==> src/rtl/ps2_host_tx_if.sv <==
// rtl/ps2_host_tx_if.sv - command handshake between a host controller and the PS/2 transmitter
interface ps2_host_tx_if;
    logic [7:0] data_in;
    logic       strobe_in;
    logic       busy;
    logic       done;
    logic       error;

    // Controller side: issues command bytes and watches completion.
    modport master (
        output data_in,
        output strobe_in,
        input  busy,
        input  done,
        input  error
    );

    // Transmitter side.
    modport slave (
        input  data_in,
        input  strobe_in,
        output busy,
        output done,
        output error
    );
endinterface

==> src/rtl/ps2_host_tx.sv <==
// rtl/ps2_host_tx.sv - PS/2 host-to-device command transmitter (inhibit, request-to-send, shift, ack)
module ps2_host_tx #(
    parameter int INHIBIT_TICKS = 800,
    parameter int TIMEOUT_TICKS = 16000
) (
    input  logic         clk,
    input  logic         _reset,
    input  logic         cep,
    ps2_host_tx_if.slave host,
    input  logic         ps2_clk_in,
    input  logic         ps2_dat_in,
    output logic         ps2_clk_oe,
    output logic         ps2_dat_oe
);
    localparam int MAX_TICKS = (INHIBIT_TICKS > TIMEOUT_TICKS) ? INHIBIT_TICKS : TIMEOUT_TICKS;
    localparam int TW = $clog2(MAX_TICKS + 1);
    localparam logic [TW-1:0] INHIBIT_LAST = TW'(INHIBIT_TICKS - 1);
    localparam logic [TW-1:0] TIMEOUT_LAST = TW'(TIMEOUT_TICKS - 1);

    typedef enum logic [2:0] {
        IDLE,
        INHIBIT,
        RTS,
        SHIFT,
        ACK,
        RELEASE
    } txState_t;

    txState_t        state;
    txState_t        stateNext;

    logic [1:0]      clkSync;
    logic [1:0]      datSync;
    logic            clkPrev;
    logic            fallEdge;
    logic            lineClk;
    logic            lineDat;

    logic [TW-1:0]   tickCount;
    logic [3:0]      bitCount;
    // Frame still to be driven, LSB first: {stop, parity, d7..d0}.
    logic [9:0]      shiftReg;

    logic            clkOe;
    logic            datOe;
    logic            doneReg;
    logic            errorReg;

    logic            clkOeNext;
    logic            datOeNext;
    logic            doneNext;
    logic            errorNext;
    logic            loadFrame;
    logic            shiftStep;
    logic            tickClear;
    logic            tickRun;
    logic            timeoutHit;

    assign lineClk    = clkSync[1];
    assign lineDat    = datSync[1];
    assign fallEdge   = clkPrev & ~lineClk;
    // A falling edge restarts the timeout window, so it takes priority over expiry.
    assign timeoutHit = cep && !fallEdge && (tickCount == TIMEOUT_LAST);

    assign host.busy  = (state != IDLE);
    assign host.done  = doneReg;
    assign host.error = errorReg;
    assign ps2_clk_oe = clkOe;
    assign ps2_dat_oe = datOe;

    // Bring the raw open-drain lines into the clk domain and remember the last clock level.
    always_ff @(posedge clk or negedge _reset) begin
        if (!_reset) begin
            clkSync <= 2'b11;
            datSync <= 2'b11;
            clkPrev <= 1'b1;
        end else begin
            clkSync <= {clkSync[0], ps2_clk_in};
            datSync <= {datSync[0], ps2_dat_in};
            clkPrev <= lineClk;
        end
    end

    // State register plus registered line drivers and status pulses.
    always_ff @(posedge clk or negedge _reset) begin
        if (!_reset) begin
            state    <= IDLE;
            clkOe    <= 1'b0;
            datOe    <= 1'b0;
            doneReg  <= 1'b0;
            errorReg <= 1'b0;
        end else begin
            state    <= stateNext;
            clkOe    <= clkOeNext;
            datOe    <= datOeNext;
            doneReg  <= doneNext;
            errorReg <= errorNext;
        end
    end

    // Tick counter (inhibit length, then inter-edge timeout), bit counter and frame shifter.
    always_ff @(posedge clk or negedge _reset) begin
        if (!_reset) begin
            tickCount <= '0;
            bitCount  <= 4'd0;
            shiftReg  <= 10'd0;
        end else begin
            if (tickClear) begin
                tickCount <= '0;
            end else if (tickRun && cep) begin
                tickCount <= tickCount + TW'(1);
            end
            if (loadFrame) begin
                shiftReg <= {1'b1, ~^host.data_in, host.data_in};
                bitCount <= 4'd0;
            end else if (shiftStep) begin
                shiftReg <= {1'b1, shiftReg[9:1]};
                bitCount <= bitCount + 4'd1;
            end
        end
    end

    // Next-state and next-output decode for the frame sequence.
    always_comb begin
        stateNext = state;
        clkOeNext = 1'b0;
        datOeNext = 1'b0;
        doneNext  = 1'b0;
        errorNext = 1'b0;
        loadFrame = 1'b0;
        shiftStep = 1'b0;
        tickClear = 1'b0;
        tickRun   = 1'b0;
        case (state)
            IDLE: begin
                if (host.strobe_in) begin
                    loadFrame = 1'b1;
                    tickClear = 1'b1;
                    clkOeNext = 1'b1;
                    stateNext = INHIBIT;
                end
            end
            INHIBIT: begin
                clkOeNext = 1'b1;
                tickRun   = 1'b1;
                if (cep && (tickCount == INHIBIT_LAST)) begin
                    clkOeNext = 1'b0;
                    datOeNext = 1'b1;
                    tickClear = 1'b1;
                    stateNext = RTS;
                end
            end
            RTS: begin
                // Start bit is already on the line; the device starts clocking once it sees it.
                datOeNext = 1'b1;
                tickRun   = 1'b1;
                tickClear = fallEdge;
                if (timeoutHit) begin
                    datOeNext = 1'b0;
                    errorNext = 1'b1;
                    stateNext = IDLE;
                end else if (cep) begin
                    stateNext = SHIFT;
                end
            end
            SHIFT: begin
                datOeNext = datOe;
                tickRun   = 1'b1;
                tickClear = fallEdge;
                if (fallEdge) begin
                    shiftStep = 1'b1;
                    datOeNext = ~shiftReg[0];
                    // Tenth edge puts the stop bit (released line) out.
                    if (bitCount == 4'd9) begin
                        stateNext = ACK;
                    end
                end else if (timeoutHit) begin
                    datOeNext = 1'b0;
                    errorNext = 1'b1;
                    stateNext = IDLE;
                end
            end
            ACK: begin
                tickRun   = 1'b1;
                tickClear = fallEdge;
                if (fallEdge) begin
                    if (lineDat) begin
                        errorNext = 1'b1;
                    end else begin
                        doneNext = 1'b1;
                    end
                    stateNext = RELEASE;
                end else if (timeoutHit) begin
                    errorNext = 1'b1;
                    stateNext = IDLE;
                end
            end
            RELEASE: begin
                tickRun   = 1'b1;
                tickClear = fallEdge;
                if (lineClk && lineDat) begin
                    stateNext = IDLE;
                end else if (timeoutHit) begin
                    errorNext = 1'b1;
                    stateNext = IDLE;
                end
            end
            default: begin
                stateNext = IDLE;
            end
        endcase
    end
endmodule
==> src/flat_wrapper.sv <==
// flat-port wrapper written by rule: the top's interface ports become plain ports
module ps2_host_tx_flat 
#(
    parameter int INHIBIT_TICKS = 800,
    parameter int TIMEOUT_TICKS = 16000
)
  (clk, _reset, cep, ps2_clk_in, ps2_dat_in, ps2_clk_oe, ps2_dat_oe, host_data_in, host_strobe_in, host_busy, host_done, host_error);
  ps2_host_tx_if host_i ();
  input  logic clk;
  input  logic _reset;
  input  logic cep;
  input  logic ps2_clk_in;
  input  logic ps2_dat_in;
  output logic ps2_clk_oe;
  output logic ps2_dat_oe;
  input wire logic [$bits(host_i.data_in)-1:0] host_data_in;
  input wire logic [$bits(host_i.strobe_in)-1:0] host_strobe_in;
  output wire logic [$bits(host_i.busy)-1:0] host_busy;
  output wire logic [$bits(host_i.done)-1:0] host_done;
  output wire logic [$bits(host_i.error)-1:0] host_error;
  assign host_i.data_in = host_data_in;
  assign host_i.strobe_in = host_strobe_in;
  assign host_busy = host_i.busy;
  assign host_done = host_i.done;
  assign host_error = host_i.error;
  ps2_host_tx #(.INHIBIT_TICKS(INHIBIT_TICKS), .TIMEOUT_TICKS(TIMEOUT_TICKS)) u_core (.clk(clk), ._reset(_reset), .cep(cep), .host(host_i), .ps2_clk_in(ps2_clk_in), .ps2_dat_in(ps2_dat_in), .ps2_clk_oe(ps2_clk_oe), .ps2_dat_oe(ps2_dat_oe));
endmodule
==> config.mk <==
export PLATFORM = ihp-sg13g2
export DESIGN_NAME = ps2_host_tx_flat
export DESIGN_NICKNAME = d
export VERILOG_FILES = /design/src/rtl/ps2_host_tx_if.sv /design/src/rtl/ps2_host_tx.sv /design/src/flat_wrapper.sv
export SDC_FILE = /design/constraint.sdc
export NUM_CORES = 1
export LEC_CHECK = 0
export ABC_AREA = 1
export BUFFER_PORTS_ARGS = -buffer_cell sg13g2_buf_2
export CORE_MARGIN = 20
export CORE_UTILIZATION = 41
export DETAILED_ROUTE_END_ITERATION = 6
export PLACE_DENSITY_LB_ADDON = 0.15
export RECOVER_POWER = 25
export SLEW_MARGIN = 25
export SYNTH_ARGS = -nofsm -noshare
export SYNTH_HDL_FRONTEND = slang
export SYNTH_SLANG_ARGS = --single-unit
==> constraint.sdc <==
create_clock -name clk -period 4.2 [get_ports clk]
set_clock_uncertainty 0.2 [all_clocks]
set_input_delay 0.21 -clock clk [delete_from_list [all_inputs] [get_ports clk]]
set_output_delay 0.21 -clock clk [all_outputs]
set_load 0.03 [all_outputs]
==> results of run 1 <==
==> report_power, final <==
| part | internal (mW) | switching [mW] |
|---|---|---|
| Combinational | 0.0894 | 0.145 |
| Sequential | 0.649 | 0.0368 |
| Clock | 0.0785 | 0.0851 |
| Total | 0.817 | 0.267 |
==> layout by cell type, fill, tap and decap left out <==
master / count
nor2b_1: 4
a21oi_1: 11
nor4_1: 2
nor3_2: 4
and2_1: 5
nor2_2: 1
xnor2_1: 7
nand2b_1: 2
inv_1: 39
buf_4: 9
nand2_2: 4
nor2_1: 28
nand3_1: 10
buf_1: 11
a22oi_1: 10
nand4_1: 3
o21ai_1: 11
buf_2: 18
dlygate4sd3_1: 11
nand2_1: 31
dfrbpq_1: 40
nor3_1: 24
inv_2: 1
==> worst max-delay path, cell delays in order (launching register included) <==
cell and delay [ps]:
dfrbpq_1 210, nor2_1 120, nand2_2 80, inv_1 80
nand2_1 170, inv_1 180, nor2_1 80, nand2_1 120
inv_1 70, nand2_1 80, a21oi_1 100, nor3_1 80
==> per-stage QoR <==
stage / hold WS (ps) / total power, mW
after floorplan: -16.4 / 0.850
after global placement: -13.8 / 0.921
after detailed placement: -13.1 / 0.923
after CTS: 1.67 / 1.09
after global routing: 3.25 / 1.15
final: -1.62 / 1.08
==> logic make-up (layout without fill, tap and decap cells) <==
logic type             count (synthesis)  in the layout
AND/OR/NAND/NOR                      118            118
buffers and inverters                 43             89
flip-flops                            40             40
AO/OA/AOI/OAI                         32             32
XOR/XNOR                               7              7
==> final timing paths <==
path / startpoint / end / slack [ps]
worst min-delay path: u_core.datSync[0] / u_core.datSync[1] / -2
min in group asynchronous: _reset / u_core.shiftReg[5] / 180
max in group asynchronous: _reset / u_core.tickCount[11] / 3130
worst max register to register: u_core.state[1] / u_core.tickCount[5] / 2500
worst min register to register: u_core.datSync[0] / u_core.datSync[1] / -2
worst max-delay path: u_core.state[1] / u_core.tickCount[5] / 2500
==> final cells by class <==
class,instances,area (um^2)
Fill cell,500,4340
Clock buffer,9,131
Inverter,40,220
Timing Repair Buffer,40,423
Sequential cell,40,1960
Multi-Input combinational cell,157,1420
==> sequential cells by signal, summed over array words and instances, names as in the netlist <==
signal / cells
u_core.shiftReg: 10
u_core.host.error: 1
u_core.datSync: 2
u_core.state: 3
u_core.clkPrev: 1
u_core.clkSync: 2
u_core.host.done: 1
u_core.tickCount: 14
u_core.bitCount: 4
u_core.ps2_dat_oe: 1
u_core.ps2_clk_oe: 1
==> layer usage <==
metal | vias to the layer above | GRT usage, % | routed length [um]
Metal5 | - | 0 | 0
Metal4 | 0 | 0 | 54
Metal3 | 19 | 8.27 | 2760
Metal2 | 758 | 12.8 | 3190
Metal1 | 906 | - | -
==> flow_summary.json, run 1 <==
{
  "synth_nets": 254,
  "arrival_ps": 1600,
  "synth_flop_cell": "dfrbpq_1",
  "ys_ff_latch": 40,
  "first_pass_iters": 4,
  "drv_fanout": 0,
  "die_area_um2": 18000,
  "rows": 24,
  "worstMarginPinSlew_ps": 248,
  "gr-total-overflow": 0,
  "relSlewSlack_pct": 90.1,
  "hold-path-cell-count": 0,
  "timing.final.max_slew_violations": 0,
  "netlist_instances": 240,
  "clockRootBuffer": "buf_4",
  "synth_comb_area_leader": "simple AND/OR/NAND/NOR gates",
  "start_util_pct": 42.6,
  "drtIter0Drc": 72,
  "final_core_util_pct": 48.9,
  "yosysUniqueCellTypes": 20,
  "final_hold_viol_count": 1,
  "cts_sinks": 40,
  "grt_usage_pct": 5.13,
  "path_max_fanout": 7,
  "drc": 0,
  "dp_hpwl_mm": 4.38,
  "synthTopCellsByArea": "dfrbpq_1 54%, nand2_1 6.2%, nor3_1 6.0%",
  "grt_pass1_vias": 1785,
  "postSynthAreaPerCell_um2": 15.1,
  "setup_slack_ps": 2500,
  "worst_hold_slack_ps": -1.62,
  "path_clk_slew_ps": 40,
  "dr_total_vias": 1683,
  "p_leak_nw": 289,
  "numPortBuffers": 18,
  "irDropWorstVdd_mv": 2.53,
  "antenna_found_initial": 0,
  "place_inst": 266,
  "finalWirelength_mm": 6.00,
  "worst_r2r_path_depth": 11,
  "hold_path.class": "reg2reg",
  "rsz0062_at_grt": "no",
  "cts_buffers": 9,
  "io_pins": 19,
  "post_dp_cell_area_um2": 3840,
  "yosys.area_share.simple_pct": 27.9,
  "clk_latency_ps": 230,
  "die_y_um": 134,
  "antennaDiodeCount": 0,
  "synth_commonest_cells": "40 x dfrbpq_1, 39 x inv_1, 31 x nand2_1, 28 x nor2_1, 24 x nor3_1",
  "clk_path_buf_depth": 2,
  "setup_viol": 0,
  "max_freq_mhz": 588,
  "hold_buffers": 11,
  "synth-compound-area-share_pct": 8.51,
  "min_period_ps": 1700,
  "timing.critical_path.to_type": "register",
  "finalCritPeriodShare_pct": 40.5,
  "die_width_um": 134,
  "timing.max_cap.violations": 0,
  "cts_resized": 0,
  "critPathKind": "reg2reg",
  "startpoint_type": "register",
  "grt_pass1_wl_mm": 10.1,
  "synthMostInstantiatedCell": "dfrbpq_1",
  "avgRoutedWirePerCell_um": 21.0,
  "grt_max_degree": 9,
  "htreeDepth": 3,
  "required_ps": 4100,
  "post-place-ws_ps": 2490,
  "yosysTopAreaCellShare_pct": 54.1,
  "yosys_warnings": 1,
  "nWellTaps": 0,
  "ant_nets": 0,
  "tns_ps": 0,
  "post-route-cell-area_um2": 4150,
  "fin_nets": 302,
  "power_density_nw_per_um2": 261,
  "synth_area_um2": 3620,
  "finalNonFillerCells": 286,
  "ys_seq_area_share_pct": 54.1,
  "core_um2": 8490,
  "vias_per_cell": 5.88,
  "layout-drive-gt1-share_pct": 12.9,
  "synth_top_area_cell": "dfrbpq_1",
  "status": "complete, but fails checks",
  "postCtsSetupRepairBufs": 0,
  "area_growth_pct": 14.7,
  "cts_tree": "built",
  "synth_mux_area_share_pct": 0,
  "violations": "negative hold slack",
  "synth_xor_area_share_pct": 2.81,
  "place.gp.congestion": 0.481
}
Note: power is estimated with default switching activity, not from simulation.
==> run 2, diff against run 1 <==
==> constraint.sdc (replaced) <==
create_clock -name clk -period 1.6 [get_ports clk]
set_clock_uncertainty 0.2 [all_clocks]
set_input_delay 0.08 -clock clk [delete_from_list [all_inputs] [get_ports clk]]
set_output_delay 0.08 -clock clk [all_outputs]
set_load 0.03 [all_outputs]
==> run 2 against run 1 <==
- critical endpoint is now u_core.tickCount[10]
- largest cell class unchanged
- total power rose to 2.6 times the previous value
- critical path depth is 2 lower
- sequential share of layout area is 1.4 points lower
- maximum frequency increased by 12%
- the run now ends clean
- register-to-register slack worse by 2400 ps
- die area unchanged
- final area up 3.0%
- clock power grew to 2.5 times the previous value
- combinational power increased to 2.7 times the previous value
- via count rose by 0.89%
==> flow_summary.json, run 2 (synthesis results as in run 1) <==
{
  "irDropWorstVdd_mv": 4.98,
  "place.gp.congestion": 0.479,
  "worst_r2r_path_depth": 9,
  "power_density_nw_per_um2": 668,
  "finalWirelength_mm": 5.89,
  "antennaDiodeCount": 0,
  "clk_path_buf_depth": 2,
  "grt_pass1_vias": 1704,
  "grt_pass1_wl_mm": 9.59,
  "grt_usage_pct": 4.86,
  "die_area_um2": 18000,
  "clk_latency_ps": 220,
  "critPathKind": "reg2reg",
  "reg2reg_from": "u_core.tickCount[0]",
  "path_max_fanout": 5,
  "final_cell_mix": "40 x dfrbpq_1, 39 x inv_1, 31 x nand2_1",
  "fin_nets": 315,
  "min_from": "u_core.datSync[0]",
  "grt_max_degree": 9,
  "clockRootBuffer": "buf_4",
  "first_pass_iters": 4,
  "mostFrequentLayoutCell": "dfrbpq_1",
  "min_period_ps": 1520,
  "finalNonFillerCells": 299,
  "status": "complete, no violations",
  "start_util_pct": 42.6,
  "max_freq_mhz": 660,
  "hold-path-cell-count": 0,
  "htreeDepth": 3,
  "dr_wl_metal3_mm": 2.53,
  "gr-total-overflow": 0,
  "timing.final.max_slew_violations": 0,
  "die_y_um": 134,
  "fill_cells": 511,
  "post-route-cell-area_um2": 4280,
  "area_growth_pct": 18.1,
  "p_leak_nw": 280,
  "arrival_ps": 1410,
  "cts_buffers": 9,
  "crit_path_start": "u_core.tickCount[0]",
  "final_core_util_pct": 50.4,
  "place_inst": 272,
  "crit_family": "simple AND/OR/NAND/NOR gates",
  "ff_latch_area_um2": 1960,
  "worst_hold_slack_ps": 3.73,
  "reg.largest.list": "u_core.tickCount: 14 flops, u_core.shiftReg: 10 flops, u_core.bitCount: 4 flops",
  "worst-path-stages": 9,
  "numPortBuffers": 18,
  "drc": 0,
  "cts_tree": "built",
  "io_pins": 19,
  "startpoint_type": "register",
  "antenna_found_initial": 0,
  "tns_ps": 0,
  "cp.buffers_inverters": 1,
  "drv_fanout": 0,
  "post-place-ws_ps": 103,
  "cp_slowest_cell": "dfrbpq_1",
  "timing.critical_path.to_type": "register",
  "final_hold_viol_count": 0,
  "multi_input_area_um2": 1420,
  "metal2_length_mm": 3.19,
  "drtIter0Drc": 110,
  "finalCritPeriodShare_pct": 94.7,
  "nWellTaps": 0,
  "routed-wl-metal4_um": 169,
  "rows": 24,
  "hold_path.class": "reg2reg",
  "core_um2": 8490,
  "regMostFlops": "u_core.tickCount",
  "setup_slack_ps": 84.3,
  "ant_nets": 0,
  "setup_viol": 0,
  "r2r_slack_ps": 80,
  "required_ps": 1490,
  "crit_chain": "nand2_2 -> nor3_2 -> nand2_2 -> nor3_2 -> nand3_1 -> buf_1 -> nor2_1 -> nor2_1 -> nor3_1",
  "timing.max_cap.violations": 0,
  "vias_per_cell": 5.68,
  "relSlewSlack_pct": 91.1,
  "path_clk_slew_ps": 40,
  "post_dp_cell_area_um2": 3890,
  "cts_sinks": 40,
  "slowest_delay_ps": 210,
  "largest_reg_flops": 14,
  "dp_hpwl_mm": 4.51,
  "dr_total_vias": 1698,
  "layout-drive-gt1-share_pct": 11.0,
  "die_width_um": 134,
  "fin_total_pwr_mw": 2.86,
  "avgRoutedWirePerCell_um": 19.7,
  "worstMarginPinSlew_ps": 222
}
[run 2: cell count changes in the layout (fill, tap and decap cells not counted), sizes merged]
cell         previous run  this run
buf                    38        47
dlygate4sd3            11        15
[run 2: layout make-up]
class / instances / share of cell area, %
inverter: 40 / 5.13
clock buffer: 9 / 3.05
sequential: 40 / 45.8
timing repair buffer: 53 / 12.8
multi-input combinational: 157 / 33.2
[run 2: path summary, 6_finish.rpt]
| check | endpoint |
|---|---|
| worst max-delay path | u_core.tickCount[10] |
| worst min-delay path | u_core.datSync[1] |
| worst max register to register | u_core.tickCount[10] |
| worst min register to register | u_core.datSync[1] |
| max in group asynchronous | u_core.tickCount[10] |
| min in group asynchronous | u_core.clkSync[1] |
[run 2: report_power, final]
part	internal [mW]	switching (mW)
combinational	0.258	0.382
clock	0.206	0.207
sequential	1.71	0.0972
total	2.17	0.686
[run 2: timing repair]
action,4_1_cts,5_1_grt
setup endpoints to repair,0,6
endpoints found under the hold margin,16,0
setup buffers,0,3
hold buffers,15,0
resized for setup,0,1
[run 2: metal layers]
metal	share of wire, %	global-route usage (%)	vias up
Metal1	-	-	939
Metal2	54	12.7	723
Metal3	43	7.43	36
Metal4	2.9	0	0
Metal5	0	0	-
==> run 3, diff against run 2 <==
--- a/config.mk
+++ b/config.mk
@@ -5,10 +5,9 @@
 export SDC_FILE = /design/constraint.sdc
 export NUM_CORES = 1
 export LEC_CHECK = 0
-export ABC_AREA = 1
 export BUFFER_PORTS_ARGS = -buffer_cell sg13g2_buf_2
 export CORE_MARGIN = 20
-export CORE_UTILIZATION = 41
+export CORE_UTILIZATION = 30
 export DETAILED_ROUTE_END_ITERATION = 6
 export PLACE_DENSITY_LB_ADDON = 0.15
 export RECOVER_POWER = 25
==> run 3 against run 2 <==
- via count decreased by 8.6%
- global-route usage down 0.85 points
- maximum frequency is 6.5% higher
- core utilization fell by 14 points
- largest cell class unchanged
- largest power group unchanged
- count of clock-buffer cells in the layout did not move
- flip-flop and latch count unchanged
- critical path depth decreased by 3
- combinational power is 13% higher
- wire length rose by 8.8%
- non-clock buffer count decreased by 3
- first-iteration DRC count decreased by 45%
==> flow_summary.json, run 3 <==
{
  "status": "complete, no violations",
  "clockRootBuffer": "buf_4",
  "startpoint_type": "register",
  "synth_top_area_cell": "dfrbpq_1",
  "hold_path.class": "reg2reg",
  "min_period_ps": 1420,
  "nWellTaps": 0,
  "tns_ps": 0,
  "r2r_slack_ps": 180,
  "drv_fanout": 0,
  "drc": 0,
  "final_core_util_pct": 36.6,
  "required_ps": 1500,
  "antennaDiodeCount": 0,
  "grt_pass1_vias": 1656,
  "metal2_length_mm": 3.52,
  "critPathKind": "reg2reg",
  "setup_viol": 0,
  "worst_r2r_path_depth": 6,
  "timing.final.max_slew_violations": 0,
  "ys_seq_area_share_pct": 52.6,
  "p_leak_nw": 485,
  "grt_max_degree": 9,
  "synth_area_um2": 3730,
  "postSynthAreaPerCell_um2": 18.3,
  "synth_flop_cell": "dfrbpq_1",
  "numPortBuffers": 18,
  "final_hold_viol_count": 0,
  "synth-compound-area-share_pct": 5.35,
  "dp_hpwl_mm": 4.60,
  "fin_nets": 271,
  "ant_nets": 0,
  "finalWirelength_mm": 6.41,
  "cts_sinks": 40,
  "vias_per_cell": 6.09,
  "yosys.area_share.simple_pct": 21.0,
  "max_freq_mhz": 703,
  "fin_total_pwr_mw": 2.95,
  "die_width_um": 151,
  "synth_comb_area_leader": "simple AND/OR/NAND/NOR gates",
  "dr_wl_metal3_mm": 2.82,
  "antenna_found_initial": 0,
  "core_um2": 11700,
  "drtIter0Drc": 61,
  "avgRoutedWirePerCell_um": 25.1,
  "cts_buffers": 9,
  "io_pins": 19,
  "min_from": "u_core.clkSync[1]",
  "die_area_um2": 22900,
  "reg.largest.list": "u_core.tickCount: 14 flops, u_core.shiftReg: 10 flops, u_core.bitCount: 4 flops",
  "finalCritPeriodShare_pct": 89.0,
  "yosysUniqueCellTypes": 29,
  "timing.critical_path.to_type": "register",
  "synth_commonest_cells": "40 x dfrbpq_1, 20 x nor2_1, 16 x nand2_1, 15 x mux2_1",
  "yosys_warnings": 1,
  "gr-total-overflow": 0,
  "final_cell_mix": "40 x dfrbpq_1, 20 x nor2_1, 19 x buf_2",
  "hold-path-cell-count": 0,
  "largest_reg_flops": 14,
  "grt_pass1_wl_mm": 10.2,
  "r2r_end": "u_core.tickCount[13]",
  "setup_slack_ps": 177,
  "post-place-ws_ps": 121,
  "ys_ff_latch": 40,
  "die_y_um": 151,
  "irDropWorstVdd_mv": 6.55,
  "mostFrequentLayoutCell": "dfrbpq_1",
  "regMostFlops": "u_core.tickCount",
  "htreeDepth": 3,
  "cts_tree": "built",
  "rsz0062_at_grt": "no",
  "path_clk_slew_ps": 40,
  "netlist_instances": 204,
  "arrival_ps": 1330,
  "synth_xor_area_share_pct": 9.35,
  "area_growth_pct": 15.2,
  "rows": 28,
  "relSlewSlack_pct": 90.5,
  "synthMostInstantiatedCell": "dfrbpq_1",
  "synth_nets": 218,
  "hold-path-endpoint": "u_core.clkPrev",
  "worstMarginPinSlew_ps": 239,
  "routed-wl-metal4_um": 63,
  "timing.max_cap.violations": 0,
  "layout-drive-gt1-share_pct": 11.4,
  "clk_latency_ps": 230,
  "start_util_pct": 31.8,
  "grt_usage_pct": 4.01,
  "synthTopCellsByArea": "dfrbpq_1 53%, mux2_1 7.3%, xnor2_1 4.7%",
  "place.gp.congestion": 0.471,
  "power_density_nw_per_um2": 687,
  "first_pass_iters": 4,
  "reg2reg_from": "u_core.state[0]",
  "yosysTopAreaCellShare_pct": 52.6,
  "path_max_fanout": 8,
  "clk_path_buf_depth": 2,
  "dr_total_vias": 1552,
  "synth_mux_area_share_pct": 7.30
}
==> run 3: cell types whose count changed in the layout (fill, tap and decap cells not counted), sizes merged, moves of 7 or more <==
cell,previous run,this run
inv,40,12
nor3,28,3
nand2,35,16
mux2,0,15
xor2,0,12
nor2,29,20
a22oi,10,3
==> run 3: through the flow <==
step                std cells  area [um^2]  hold WS (ps)
floorplan                 204         3730         -69.2
global route              255         4290          42.7
finish                    255         4290          32.1
global placement          232         3920         -15.2
CTS                       255         4280          30.7
detailed placement        232         3920         -14.2
==> run 3: routing by layer <==
metal   track usage, %  share of wire [%]  vias up
Metal3            6.14                 44       15
Metal1               -                  -      835
Metal2            10.4                 55      702
Metal4               0               0.98        0
Metal5               0                  0        -
==> run 3: worst max-delay path by stage <==
| stage | from | endpoint |
|---|---|---|
| 2_1_floorplan | u_core.state[2] | u_core.tickCount[13] |
| 3_3_place_gp | u_core.tickCount[5] | u_core.tickCount[1] |
| 3_5_place_dp | u_core.tickCount[5] | u_core.tickCount[3] |
| 4_1_cts | u_core.tickCount[5] | u_core.tickCount[0] |
| 5_1_grt | u_core.state[0] | u_core.tickCount[13] |
| 6_report | u_core.state[0] | u_core.tickCount[13] |
==> run 3: final cells by class <==
type | count | area, um^2
clock buffer | 9 | 131
fill | 751 | 7440
inverter | 12 | 65.3
multi-input combinational | 144 | 1610
sequential | 40 | 1960
timing repair buffer | 50 | 524
==> run 3: cell families after synthesis <==
kind of cell,count (synthesis)
xor gates and xnor gates,24
AOI/OAI and AO/OA,20
and+or+nand+nor,85
DFF,40
muxes,15
buffers and inverters,20
==> run 3: power breakdown <==
part,switching (mW),internal (mW)
registers,0.116,1.69
clock network,0.221,0.206
logic,0.365,0.356
==> run 3: what timing repair did <==
| item | CTS | global route |
|---|---|---|
| setup endpoints to repair | 0 | 1 |
| endpoints found under the hold margin | 20 | 0 |
| gates resized for setup | 0 | 1 |
| setup buffers | 0 | 0 |
| hold buffers | 14 | 0 |
==> run 3: critical path, stage by stage, from the launching register on <==
cell	delay, ps
dfrbpq_1	270
nor3_1	100
inv_1	70
and4_1	170
nand4_1	230
or3_1	190
a21oi_1	80
